--- src/rtl/serial_tx_scheduler_if.sv ---
// serial_tx_scheduler_if: requester-side and transmitter-side signals of serial_tx_scheduler.
interface serial_tx_scheduler_if #(parameter int NUM_REQ = 4);
  logic [NUM_REQ-1:0] req, grant;
  logic [8*NUM_REQ-1:0] data_in;
  logic [7:0] tx_data;
  logic tx_load, tx_enable, tx_done, busy, tx_error;
  logic [2:0] active_id;
  logic [15:0] chars_sent;
  modport master (
    output req, data_in, tx_done,
    input grant, tx_data, tx_load, tx_enable, busy, active_id, chars_sent, tx_error
  );
  modport slave (
    input req, data_in, tx_done,
    output grant, tx_data, tx_load, tx_enable, busy, active_id, chars_sent, tx_error
  );
endinterface

--- src/rtl/serial_tx_scheduler.sv ---
// serial_tx_scheduler: round-robin sharing of one serial transmitter among NUM_REQ byte requesters.
// Optional TX_TIMEOUT_EN: abort SEND after TIMEOUT_CYCLES without tx_done and raise sticky tx_error.
module serial_tx_scheduler #(
  parameter int NUM_REQ = 4,
  parameter int GAP_CYCLES = 16,
  parameter int TIMEOUT_CYCLES = 1024
) (
  input logic clock,
  input logic rst,
  serial_tx_scheduler_if.slave bus
);
  typedef enum logic [2:0] {IDLE, GRANT, LOAD, SEND, GAP} state_t;
  localparam logic [15:0] GAP_LOAD = 16'(GAP_CYCLES > 0 ? GAP_CYCLES - 1 : 0);
  state_t state;
  logic [2:0] rr_ptr, pick, pick_next;
  logic [NUM_REQ-1:0] pick_oh;
  logic [7:0] pick_byte;
  logic [15:0] gap_cnt;
  logic timed_out;
  int best;
  // winner is the pending requester at the smallest upward distance from rr_ptr
  always_comb begin
    best = NUM_REQ;
    pick = rr_ptr;
    pick_oh = '0;
    pick_byte = '0;
    for (int k = 0; k < NUM_REQ; k++) begin
      if (bus.req[k] && (k - int'(rr_ptr) + NUM_REQ) % NUM_REQ < best) begin
        best = (k - int'(rr_ptr) + NUM_REQ) % NUM_REQ;
        pick = 3'(k);
        pick_oh = NUM_REQ'(1) << k;
        pick_byte = bus.data_in[8*k +: 8];
      end
    end
  end
  assign pick_next = (pick == 3'(NUM_REQ - 1)) ? 3'd0 : pick + 3'd1;
  always_ff @(posedge clock or negedge rst) begin
    if (!rst) begin
      state <= IDLE;
      rr_ptr <= '0;
      gap_cnt <= '0;
      bus.grant <= '0;
      bus.tx_data <= '0;
      bus.tx_load <= 1'b0;
      bus.tx_enable <= 1'b0;
      bus.busy <= 1'b0;
      bus.active_id <= '0;
      bus.chars_sent <= '0;
    end else begin
      bus.grant <= '0;
      bus.tx_load <= 1'b0;
      case (state)
        IDLE: if (|bus.req) begin
          state <= GRANT;
          bus.grant <= pick_oh;
          bus.tx_data <= pick_byte;
          bus.active_id <= pick;
          bus.busy <= 1'b1;
          rr_ptr <= pick_next;
        end
        GRANT: begin
          state <= LOAD;
          bus.tx_load <= 1'b1;
        end
        LOAD: begin
          state <= SEND;
          bus.tx_enable <= 1'b1;
        end
        SEND: if (bus.tx_done || timed_out) begin
          bus.tx_enable <= 1'b0;
          bus.chars_sent <= bus.chars_sent + {15'd0, bus.tx_done};
          gap_cnt <= GAP_LOAD;
          state <= (GAP_CYCLES == 0) ? IDLE : GAP;
          bus.busy <= (GAP_CYCLES != 0);
        end
        GAP: if (gap_cnt == '0) begin
          state <= IDLE;
          bus.busy <= 1'b0;
        end else begin
          gap_cnt <= gap_cnt - 16'd1;
        end
        default: state <= IDLE;
      endcase
    end
  end
`ifdef TX_TIMEOUT_EN
  localparam int TW = $clog2(TIMEOUT_CYCLES + 1);
  logic [TW-1:0] tout_cnt;
  // a tx_done on the last allowed cycle wins over the timeout
  assign timed_out = (state == SEND) && (tout_cnt == TW'(TIMEOUT_CYCLES - 1));
  always_ff @(posedge clock or negedge rst) begin
    if (!rst) begin
      tout_cnt <= '0;
      bus.tx_error <= 1'b0;
    end else begin
      tout_cnt <= (state == SEND) ? tout_cnt + 1'b1 : '0;
      if (timed_out && !bus.tx_done) bus.tx_error <= 1'b1;
    end
  end
`else
  assign timed_out = 1'b0;
  assign bus.tx_error = 1'b0;
`endif
endmodule

--- src/flat_wrapper.sv ---
// flat-port wrapper written by rule: the top's interface ports become plain ports
module serial_tx_scheduler_flat 
#(
  parameter int NUM_REQ = 4,
  parameter int GAP_CYCLES = 16,
  parameter int TIMEOUT_CYCLES = 1024
)
  (clock, rst, bus_req, bus_data_in, bus_tx_done, bus_grant, bus_tx_data, bus_tx_load, bus_tx_enable, bus_busy, bus_active_id, bus_chars_sent, bus_tx_error);
  serial_tx_scheduler_if #(.NUM_REQ(NUM_REQ)) bus_i ();
  input logic clock;
  input logic rst;
  input wire logic [$bits(bus_i.req)-1:0] bus_req;
  input wire logic [$bits(bus_i.data_in)-1:0] bus_data_in;
  input wire logic [$bits(bus_i.tx_done)-1:0] bus_tx_done;
  output wire logic [$bits(bus_i.grant)-1:0] bus_grant;
  output wire logic [$bits(bus_i.tx_data)-1:0] bus_tx_data;
  output wire logic [$bits(bus_i.tx_load)-1:0] bus_tx_load;
  output wire logic [$bits(bus_i.tx_enable)-1:0] bus_tx_enable;
  output wire logic [$bits(bus_i.busy)-1:0] bus_busy;
  output wire logic [$bits(bus_i.active_id)-1:0] bus_active_id;
  output wire logic [$bits(bus_i.chars_sent)-1:0] bus_chars_sent;
  output wire logic [$bits(bus_i.tx_error)-1:0] bus_tx_error;
  assign bus_i.req = bus_req;
  assign bus_i.data_in = bus_data_in;
  assign bus_i.tx_done = bus_tx_done;
  assign bus_grant = bus_i.grant;
  assign bus_tx_data = bus_i.tx_data;
  assign bus_tx_load = bus_i.tx_load;
  assign bus_tx_enable = bus_i.tx_enable;
  assign bus_busy = bus_i.busy;
  assign bus_active_id = bus_i.active_id;
  assign bus_chars_sent = bus_i.chars_sent;
  assign bus_tx_error = bus_i.tx_error;
  serial_tx_scheduler #(.NUM_REQ(NUM_REQ), .GAP_CYCLES(GAP_CYCLES), .TIMEOUT_CYCLES(TIMEOUT_CYCLES)) u_core (.clock(clock), .rst(rst), .bus(bus_i));
endmodule
--- config.mk ---
export PLATFORM = ihp-sg13g2
export DESIGN_NAME = serial_tx_scheduler_flat
export DESIGN_NICKNAME = d
export VERILOG_FILES = /design/src/rtl/serial_tx_scheduler_if.sv /design/src/rtl/serial_tx_scheduler.sv /design/src/flat_wrapper.sv
export SDC_FILE = /design/constraint.sdc
export NUM_CORES = 1
export LEC_CHECK = 0
export BUFFER_PORTS_ARGS = -buffer_cell sg13g2_buf_4
export CAP_MARGIN = 5
export CORE_MARGIN = 24
export CORE_UTILIZATION = 54
export DETAILED_ROUTE_END_ITERATION = 16
export GPL_TIMING_DRIVEN = 1
export HOLD_SLACK_MARGIN = 0.03
export PLACE_DENSITY = 0.82
export SETUP_SLACK_MARGIN = 0.3
export SLEW_MARGIN = 15
export SYNTH_ARGS = -nofsm -noshare
export SYNTH_HDL_FRONTEND = slang
export SYNTH_SLANG_ARGS = --single-unit
--- constraint.sdc ---
create_clock -name clock -period 1.54 [get_ports clock]
set_input_delay 0.077 -clock clock [delete_from_list [all_inputs] [get_ports clock]]
set_output_delay 0.077 -clock clock [all_outputs]
set_load 0.005 [all_outputs]
* Word-level counts from Yosys, hierarchy flattened
Cells that the tools add are included.
** Operators by class
- Muxes and demuxes :: 32
- Shift operators :: 0
- Bitwise logic cells :: 4
- Multiply operators :: 0
- Equal/unequal tests :: 9
- Reduce and logical (&&, ||, !) cells :: 20
- Add/sub/neg operators :: 11
- Divide/modulo/power cells :: 0
- Magnitude comparators :: 4
** Operators with widths (count)
- 32-bit by 4-bit adder with 32-bit output, second input constant :: 3
- 3-bit by 32-bit < comparator with 1-bit output :: 3
- 32-bit two-way mux :: 3
- 16-bit two-way mux :: 2
- 8-bit two-way mux :: 4
- 16-bit case mux with 2 select lines :: 1
- 3-bit two-way mux :: 9
- 16-bit by 1-bit adder with 16-bit output :: 1
- 16-bit zero test :: 1
- 16-bit by 1-bit subtractor with 16-bit output, second input constant :: 1
- 3-bit case mux with 5 select lines :: 1
- 4-bit two-way mux :: 3
- 3-bit by 2-bit == test with 1-bit output, second input constant :: 3
- 2-bit OR reduction :: 4
- 1-bit by 3-bit subtractor with 4-bit output, first input constant :: 2
- 2-bit by 3-bit subtractor with 4-bit output, first input constant :: 2
- 1-bit two-way mux :: 6
- 2-bit AND reduction :: 3
- 3-bit AND reduction :: 2
- 4-bit by 4-bit adder with 5-bit output, second input constant :: 1
- 1-bit bitwise AND :: 4
- 1-bit logical AND :: 4
- 3-bit by 4-bit < comparator with 1-bit output, second input constant :: 1
- 2-bit by 1-bit != test with 1-bit output, second input constant :: 2
- other kinds (12) :: 14
** Word-level totals
- Memories kept :: 0
- Logic and storage cells :: 90
- Memory bits (read-only) :: 0
- Latch bits :: 0
- Memory bits (writable) :: 0
- Register bits :: 56
- Output and inout bits :: 35

* Depth between registers and ports, before layout
Gate-level depths: netlist of the first run.
- Depth in word-level cells :: 18
- Mapped depth :: 8
- Mapped depth without buffers :: 6

* Least setup slack after synthesis of the first run
No wires, ideal clock.
- Kind :: reg2reg
- Start point :: register u_core.state[2]
- End point :: register u_core.bus.chars_sent[15] (netlist name)
- Stages on the path, launching flop included :: 7
- Required time :: 1417 ps
- Data arrival time :: 1087 ps
- Buffers on the path :: 0
- Slack :: 329 ps
- Path through :: dfrbpq_1 > nand2b_2 > or4_2 > nor3_2 > nand3_1 > nor2_2 > xor2_1
** Between the ends
- Cells in the longest elaborated chain, start to end :: 2
** RTL lines
- from (decl) :: RTL line serial_tx_scheduler.sv:14 : state_t state;
- from (signal assigned) :: RTL line serial_tx_scheduler.sv:73 : state <= (GAP_CYCLES == 0) ? IDLE : GAP;
- 3-bit by 2-bit == test with 1-bit output :: RTL line serial_tx_scheduler.sv:52 : case (state)
- 2-bit AND reduction (no source line)
No other way between the ends.
A chain may end at the register's enable or synchronous reset.

* Final worst setup path of the first run
- Start point :: register u_core.gap_cnt[0]
- End point :: register u_core.gap_cnt[8]
** Between the ends
- Cells in the longest elaborated chain, start to end :: 3
- Elaborated cells on any way between the ends :: 6
- Classes of those cells :: add/sub: 1; eq/ne: 1; mux: 2; reduce/logical: 2
** RTL lines
- from (decl) :: RTL line serial_tx_scheduler.sv:18 : logic [15:0] gap_cnt;
- from (signal assigned) :: RTL line serial_tx_scheduler.sv:80 : gap_cnt <= gap_cnt - 16'd1;
- 16-bit by 1-bit subtractor with 16-bit output / 16-bit zero test (equally long branches) :: RTL line serial_tx_scheduler.sv:80, serial_tx_scheduler.sv:76
- 16-bit two-way mux / 2-bit != test (equally long branches)
- 16-bit case mux with 2 select lines / 3-bit AND reduction (equally long branches)
Several ways; a longest one is shown, not always the timed one. The select of a mux whose other input is x is not followed.

==> flow_summary.ini, run 1 <==
[sta]
hold_viol = 0
drv_fanout = 0
rsz0062_at_grt = true
max_freq_mhz = 813
finalClockSkew_ns = 0.00640
fin_tns_setup_ns = 0
final-setup-viol-count = 0
period_share_pct = 79.9
worstMarginPinSlew_ns = 0.259
hold_ws_ns = 0.0485
slew_violations = 0
period_minus_slack_ns = 1.23
slew_headroom_pct = 89.7

[detailed_routing]
ant_nets = 0
vias = 2672
wl_um = 11300
metal4_length_um = 425
wl_per_cell_um = 26.4
vias_per_cell = 6.23
dr.pass1.iters = 4
drt-metal2-wl_um = 6230
drt_iter0_drc = 240
metal3_wirelength_um = 4670
drc = 0

[yosys]
synthTopCellsByCount = 56 x dfrbpq_1, 27 x nand2_1, 26 x o21ai_1
synth_cell_type_count = 34
syn-cell-area_sq_um = 5030
synthFlopType = dfrbpq_1
synth_warnings = 1
ys_ff_latch = 56
netlist.area_leader.share_pct = 54.5
synthCells = 296
yosysMostFrequentCell = dfrbpq_1
synth-seq-area-share_pct = 54.5
ys_top_cells_by_area = dfrbpq_1 55%, o21ai_1 4.7%, a22oi_1 4.1%
synth.avg_cell_area_sq_um = 17.0
synth_top_area_cell = dfrbpq_1
synth_nets = 335

[pwr]
ir_drop_mv = 3.55
leakage_nw = 179
power.density_nw_per_um2 = 398

[final_layout]
area_growth_pct = 34.7
nets = 470
drive_gt1_share_pct = 30.1
nFillCells = 360
finalNonFillerCells = 429
diodes = 0

[global_routing]
overflow = 0
grt_max_degree = 9
grt_pass1_wl_um = 16700
grt_usage_pct = 7.04
grt_pass1_vias = 2541
antenna_found_initial = 0

[clock_tree]
cts_tree = built
clockBufferDepth = 2
cts_max_level = 3
numCtsBuffers = 9
clkSinkCount = 56
cts-root-buf = buf_4
clkTransAtPathRegs_ns = 0.05
clk_latency_ns = 0.23

[floorplanning]
tap-cell-count = 0
die_h_um = 145
ios = 74
die_area_sq_um = 20900
initial_core_util_pct = 57.5
placement_rows = 24
fp.dieW_um = 145
coreArea_sq_um = 8750

[worst_hold_path]
hold_class = input port to flop

[flow_run]
maxCapViolCount = 0

[placed_design]
place.gp.congestion = 0.519
place_hpwl_um = 8460
place_inst = 380
io_buffers = 72

[worst_setup_path]
cp_max_fo = 4
worstSetupPathType = flop to flop
slowest_stage = or4_1
critPathMaxStageDelay_ns = 0.23
critPathCaptureType = flop
critPathRequiredTime_ns = 1.66
crit_chain = or3_2 -> or4_1 -> buf_1 -> nor4_2 -> nand2_1 -> buf_1 -> nand2_1
start_kind = flop
arrival_ns = 1.35

[run_status]
status = finished clean
==> per-stage QoR <==
stage | total power (W) | util [%] | worst slack, ns | cell area (sq um)
final | 0.00270 | 77.5 | 0.310 | 6780
after global routing | 0.00279 | 77.5 | 0.231 | 6780
after global placement | 0.00218 | 70.3 | 0.262 | 6160
after detailed placement | 0.00219 | 70.3 | 0.181 | 6160
after floorplan | 0.00205 | - | 0.329 | 5030
after CTS | 0.00269 | 73.4 | 0.298 | 6420
==> critical path: cells and delay by family (launching register included) <==
kind,cells,cell delay [ns]
AND/OR/NAND/NOR,5,0.74
buffers and inverters,2,0.18
flip-flops,1,0.19
==> final cells by class <==
class,instances,area (sq um),share of cell area (%)
sequential,56,2760,40.8
multi-input combinational,206,2170,32.0
timing repair buffer,136,1600,23.6
clock buffer,9,131,1.93
inverter,21,114,1.69
tie,1,7.26,0.107
==> metal layers <==
layer   global-route usage [%]  vias to the layer above  part of all wire, %
Metal5                       0                        -                    0
Metal4                       0                        0                  3.8
Metal3                    10.2                       78                   41
Metal2                    19.0                     1239                   55
Metal1                       -                     1355                    -
==> repair_timing <==
item	4_1_cts	5_1_grt
endpoints found under the setup margin	28	35
pin swaps	11	22
resized for setup	10	26
endpoints found under the hold margin	0	4
hold buffers	0	2
setup buffers	11	27
==> flip-flops by register name, summed over array words and instances (netlist names) <==
name and flops:
u_core.bus.busy 1, u_core.bus.tx_enable 1, u_core.gap_cnt 16, u_core.rr_ptr 3
u_core.bus.grant 4, u_core.bus.tx_data 8, u_core.bus.active_id 3, u_core.state 3
u_core.bus.tx_load 1, u_core.bus.chars_sent 16
==> final timing paths <==
check                           slack [ns]               startpoint                        end  cells past startpoint
worst max-delay path                  0.31        u_core.gap_cnt[0]          u_core.gap_cnt[8]                      7
worst min-delay path                  0.05          bus_data_in[12]      u_core.bus.tx_data[4]                      3
worst max register to register        0.31        u_core.gap_cnt[0]          u_core.gap_cnt[8]                      7
worst min register to register        0.28  u_core.bus.active_id[2]    u_core.bus.active_id[2]                      1
max in group asynchronous             0.61                      rst  u_core.bus.chars_sent[13]                      4
min in group asynchronous             0.41                      rst          u_core.gap_cnt[7]                      2
==> cell usage in the layout (no fill, tap or decap), drive strengths merged <==
| cell | Yosys | layout |
|---|---|---|
| and2 | 8 | 8 |
| a221oi | 8 | 8 |
| xor2 | 6 | 6 |
| inv | 21 | 21 |
| nand2b | 9 | 9 |
| nor4 | 6 | 6 |
| dfrbpq | 56 | 56 |
| nand2 | 27 | 27 |
| or3 | 5 | 5 |
| nor3 | 11 | 11 |
| nor2 | 23 | 23 |
| and4 | 1 | 1 |
| a22oi | 19 | 19 |
| or4 | 2 | 2 |
| nor2b | 5 | 5 |
| a21o | 1 | 1 |
| dlygate4sd3 | 0 | 2 |
| and3 | 1 | 1 |
| buf | 12 | 143 |
| xnor2 | 10 | 10 |
| or2 | 2 | 2 |
| nand4 | 7 | 7 |
| a21oi | 14 | 14 |
| o21ai | 26 | 26 |
| tielo | 1 | 1 |
| nand3 | 15 | 15 |
==> power by group <==
part | internal, W | switching, W | total [W]
combinational | 0.000128 | 0.000103 | 0.000232
sequential | 0.00195 | 0.0000147 | 0.00196
clock | 0.000216 | 0.000289 | 0.000505
total | 0.00229 | 0.000407 | 0.00270
==> logic make-up (layout without fill, tap and decap cells) <==
| logic type | Yosys count | count (layout) | synth area share (%) |
|---|---|---|---|
| buffers and inverters | 33 | 166 | 4.22 |
| flip-flops | 56 | 56 | 54.5 |
| other | 1 | 1 | 0.144 |
| AND/OR/NAND/NOR | 122 | 122 | 22.6 |
| AO/OA/AOI/OAI | 68 | 68 | 13.9 |
| XOR/XNOR | 16 | 16 | 4.61 |
No activity file was read; power rests on OpenSTA's default activity.
==> run 2: changes to the inputs <==
- CORE_UTILIZATION: 54 -> 49
- PLACE_DENSITY: 0.82 -> 0.78
- clock period: 1.54 -> 1.13 ns (I/O delays scaled with it)
==> run 2 against run 1 <==
The run now ends with negative setup slack unresolved. Hold slack better by 0.0092 ns. Design area up 14%. Critical path depth is 1 higher. Die area rose by 6.8%. Core utilization is 0.12 points lower. Clock power up 58%. Final cell count grew 15%. Power is 43% higher. Combinational power rose by 62%. Routed wire length rose by 19%.
==> flow_summary.ini, run 2 (synthesis results as in run 1) <==
[run_status]
status = complete, but fails checks
failed_checks = negative setup slack

[final_layout]
diodes = 0
largestRegisters = u_core.bus.chars_sent: 16 flops, u_core.gap_cnt: 16 flops, u_core.bus.tx_data: 8 flops
nets = 527
mostFrequentLayoutCells = 84 x buf_4, 78 x buf_1, 45 x dfrbpq_1, 26 x o21ai_1, 22 x buf_2
stdcell_area_sq_um = 7700
seq_area_sq_um = 2760
final_common_cell = buf_4
nFillCells = 365
drive_gt1_share_pct = 36.7
area_growth_pct = 53.0
multiInputGateArea_sq_um = 2270

[worst_setup_path]
critPathMaxStageDelay_ns = 0.23
critPathRequiredTime_ns = 1.24
cp_max_fo = 8
crit_buf_inv = 3
start_kind = flop
slowest_stage = dfrbpq_2
crit_family = compound AO/OA/AOI/OAI gates
arrival_ns = 1.31
crit_chain = buf_2 -> a21oi_2 -> a21oi_2 -> buf_2 -> nor3_2 -> buf_8 -> a22oi_1 -> a22oi_1
critPathCaptureType = flop
worstSetupPathType = flop to flop

[global_routing]
grt_max_degree = 9
grt_usage_pct = 7.67
antenna_found_initial = 0
overflow = 0
grt_pass1_wl_um = 19000
grt_pass1_vias = 2813

[placed_design]
io_buffers = 72
place_hpwl_um = 8780
place.gp.congestion = 0.502
dpl_cell_area_sq_um = 6520
pre_cts_slack_ns = -0.0251

[sta]
finalClockSkew_ns = 0.00711
hold_ws_ns = 0.0577
max_freq_mhz = 829
slew_headroom_pct = 89.8
worstMarginPinSlew_ns = 0.256
hold_viol = 0
period_share_pct = 107
period_minus_slack_ns = 1.21
fin_ws_ns = -0.0759
final-setup-viol-count = 9
drv_fanout = 0
rsz0062_at_grt = true
slew_violations = 0

[clock_tree]
cts-root-buf = buf_4
clkSinkCount = 56
numCtsBuffers = 9
cts_max_level = 3
clkTransAtPathRegs_ns = 0.06
clk_latency_ns = 0.24
clockBufferDepth = 2
cts_tree = built

[detailed_routing]
metal4_length_um = 823
wl_um = 13500
vias_per_cell = 6.05
wl_per_cell_um = 27.4
dr.pass1.iters = 4
metal3_wirelength_um = 4970
vias = 2983
ant_nets = 0
drt-metal2-wl_um = 7690
drc = 0
drt_iter0_drc = 236
highest_layer = Metal5

[floorplanning]
die_h_um = 149
tap-cell-count = 0
fp.dieW_um = 149
initial_core_util_pct = 50.6
ios = 74
die_area_sq_um = 22300
placement_rows = 26
coreArea_sq_um = 9950

[pwr]
total_power_w = 0.00385
ir_drop_mv = 4.25
leakage_nw = 217
power.density_nw_per_um2 = 500

[flow_run]
maxCapViolCount = 0

[worst_hold_path]
hold_class = input port to flop
## run 2: report_power, final
part	total, W	switching (W)	internal, W
registers	0.00267	0.0000216	0.00265
clock network	0.000799	0.000435	0.000364
logic	0.000376	0.000163	0.000213
total	0.00385	0.000620	0.00323
## run 2: worst paths after layout
| path | start | to | slack, ns | cells past startpoint |
|---|---|---|---|---|
| max in group asynchronous | rst | u_core.bus.tx_data[6] | 0.71 | 3 |
| worst max-delay path | u_core.rr_ptr[1] | u_core.bus.tx_data[2] | -0.08 | 8 |
| min in group asynchronous | rst | u_core.bus.chars_sent[4] | 0.14 | 2 |
| worst max register to register | u_core.rr_ptr[1] | u_core.bus.tx_data[2] | -0.08 | 8 |
| worst min register to register | u_core.bus.chars_sent[15] | u_core.bus.chars_sent[15] | 0.29 | 1 |
| worst min-delay path | bus_data_in[3] | u_core.bus.tx_data[3] | 0.06 | 3 |
## run 2: area by class of cell
class | instances | area share (%)
sequential | 56 | 35.9
multi-input combinational | 206 | 29.5
tie | 1 | 0.0943
inverter | 21 | 1.53
clock buffer | 16 | 2.36
timing repair buffer | 193 | 30.6
## run 2: per-stage QoR
step           instances  TNS (ns)  utilization [%]
2_1_floorplan        296         0                -
3_3_place_gp         414   -0.0152             65.5
3_5_place_dp         414   -0.0835             65.5
4_1_cts              471         0             74.2
5_1_grt              493     -1.67             77.3
6_report             493    -0.256             77.3
## run 2: worst reg2reg max path: stages (launching register included)
cell and delay (ns):
dfrbpq_2 0.23, buf_2 0.09, a21oi_2 0.07, a21oi_2 0.08
buf_2 0.10, nor3_2 0.15, buf_8 0.13, a22oi_1 0.12
a22oi_1 0.10
## run 2: per-layer routing
| layer | up-vias | global-route usage [%] |
|---|---|---|
| Metal5 | - | 0 |
| Metal4 | 3 | 0.0833 |
| Metal3 | 135 | 9.83 |
| Metal2 | 1375 | 22.3 |
| Metal1 | 1470 | - |
## run 2: repair_timing
item,CTS,global route
setup buffers,29,20
gates resized for setup,41,28
endpoints found under the setup margin,51,52
pin swaps,20,27
hold buffers,12,2
gates cloned,0,0
endpoints found under the hold margin,7,1
==> run 3: changes to the inputs <==
- BUFFER_PORTS_ARGS: -buffer_cell sg13g2_buf_4 -> -buffer_cell sg13g2_buf_2
- CORE_UTILIZATION: 49 -> 35
- PLACE_DENSITY: 0.78 -> not set
- REMOVE_ABC_BUFFERS: not set -> 1
==> run 3 against run 2 <==
The run still ends with negative setup slack unresolved. Routed wire length down 15%. Critical path type unchanged. Final cell count down 1.6%. Global-route usage down 2.2 points. Largest cell class unchanged.
==> flow_summary.ini, run 3 (synthesis results as in run 1) <==
[final_layout]
final_common_cell = buf_2
largestRegisters = u_core.bus.chars_sent: 16 flops, u_core.gap_cnt: 16 flops, u_core.bus.tx_data: 8 flops
nets = 526
drive_gt1_share_pct = 35.3
area_growth_pct = 41.0
mostFrequentLayoutCells = 99 x buf_2, 73 x buf_1, 48 x dfrbpq_1, 26 x o21ai_1, 20 x inv_1
diodes = 0
stdcell_area_sq_um = 7100
finish.utilization_pct = 50.7

[sta]
fin_tns_setup_ns = -0.0558
hold_viol = 0
final-setup-viol-count = 4
fin_ws_ns = -0.0198
max_freq_mhz = 870
slew_headroom_pct = 90.2
drv_fanout = 0
finalClockSkew_ns = 0.0122
rsz0062_at_grt = true
period_share_pct = 102
hold_ws_ns = 0.0403
worstMarginPinSlew_ns = 0.246
slew_violations = 0
period_minus_slack_ns = 1.15

[placed_design]
dpl_cell_area_sq_um = 6170
place.gp.congestion = 0.542
place_hpwl_um = 8570
io_buffers = 72
pre_cts_slack_ns = -0.0572

[global_routing]
grt_pass1_vias = 2905
antenna_found_initial = 0
grt_usage_pct = 5.42
grt_max_degree = 9
grt_pass1_wl_um = 17800
overflow = 0

[clock_tree]
cts-root-buf = buf_4
clkTransAtPathRegs_ns = 0.06
clkSinkCount = 56
clockBufferDepth = 2
cts_max_level = 3
numCtsBuffers = 9
clk_latency_ns = 0.24
cts_tree = built

[floorplanning]
die_h_um = 168
coreArea_sq_um = 14000
tap-cell-count = 0
initial_core_util_pct = 35.9
die_area_sq_um = 28200
ios = 74
fp.dieW_um = 168
placement_rows = 31

[worst_setup_path]
arrival_ns = 1.28
worstSetupPathType = flop to flop
start_kind = flop
critPathCaptureType = flop
critPathRequiredTime_ns = 1.26
cp_max_fo = 3

[run_status]
failed_checks = negative setup slack
status = complete, but fails checks

[flow_run]
maxCapViolCount = 0

[worst_hold_path]
hold_class = input port to flop

[detailed_routing]
drt_iter0_drc = 134
dr.pass1.iters = 4
vias_per_cell = 5.69
drt-metal2-wl_um = 6590
metal4_length_um = 118
wl_um = 11500
vias = 2758
ant_nets = 0
wl_per_cell_um = 23.7
metal3_wirelength_um = 4800
drc = 0

[pwr]
power.switching_w = 0.000570
internal_power_w = 0.00311
ir_drop_mv = 8.74
power_frac_clock_pct = 19.0
combPwrFrac_pct = 8.4
power.density_nw_per_um2 = 518
p_sw_share_pct = 15.5
seq_power_share_pct = 72.7
leakage_nw = 478
## run 3: critical path: stages (launching register included)
cell and delay, ns:
dfrbpq_1 0.19, or3_1 0.17, or4_1 0.21, buf_1 0.10, nor4_2 0.18, nand2b_1 0.10
nand3_1 0.05, o21ai_1 0.05
## run 3: through the flow
stage / total power, W / instances
2_1_floorplan: 0.00279 / 284
3_3_place_gp: 0.00294 / 431
3_5_place_dp: 0.00295 / 431
4_1_cts: 0.00367 / 472
5_1_grt: 0.00380 / 485
6_report: 0.00368 / 485
## run 3: cell type report
| class | instances | area [sq um] |
|---|---|---|
| multi-input cells | 206 | 2240 |
| repair buffers | 192 | 1840 |
| clock buffers | 9 | 131 |
| flip-flops and latches | 56 | 2760 |
| inverters | 21 | 116 |
| fillers | 802 | 6910 |
| tie cells | 1 | 7.26 |
## run 3: final timing paths
kind	start	to	slack, ns	cells past startpoint
worst max-delay path	u_core.gap_cnt[1]	u_core.gap_cnt[10]	-0.02	7
worst min-delay path	bus_data_in[1]	u_core.bus.tx_data[1]	0.04	3
worst max register to register	u_core.gap_cnt[1]	u_core.gap_cnt[10]	-0.02	7
worst min register to register	u_core.bus.active_id[2]	u_core.bus.active_id[2]	0.28	1
max in group asynchronous	rst	u_core.gap_cnt[12]	0.72	3
min in group asynchronous	rst	u_core.bus.chars_sent[14]	0.17	2
## run 3: repair_timing
| item | CTS | global route |
|---|---|---|
| gates resized for setup | 35 | 34 |
| hold endpoints to repair | 8 | 1 |
| hold buffers | 10 | 1 |
| setup buffers | 22 | 12 |
| pin swaps | 23 | 28 |
| endpoints found under the setup margin | 50 | 52 |
## run 3: power by group through the flow
stage | Sequential (W) | Clock [W] | Combinational, W
floorplan | 0.00271 | 0 | 0.0000828
global placement | 0.00270 | 0 | 0.000241
detailed placement | 0.00270 | 0 | 0.000243
CTS | 0.00267 | 0.000712 | 0.000286
global route | 0.00267 | 0.000790 | 0.000337
finish | 0.00267 | 0.000697 | 0.000308
## run 3: layer usage
metal   vias to the layer above  GRT usage [%]  share of wire [%]
Metal4                        0              0                1.0
Metal5                        -              0                  0
Metal2                     1254           14.0                 57
Metal1                     1464              -                  -
Metal3                       40           8.33                 42
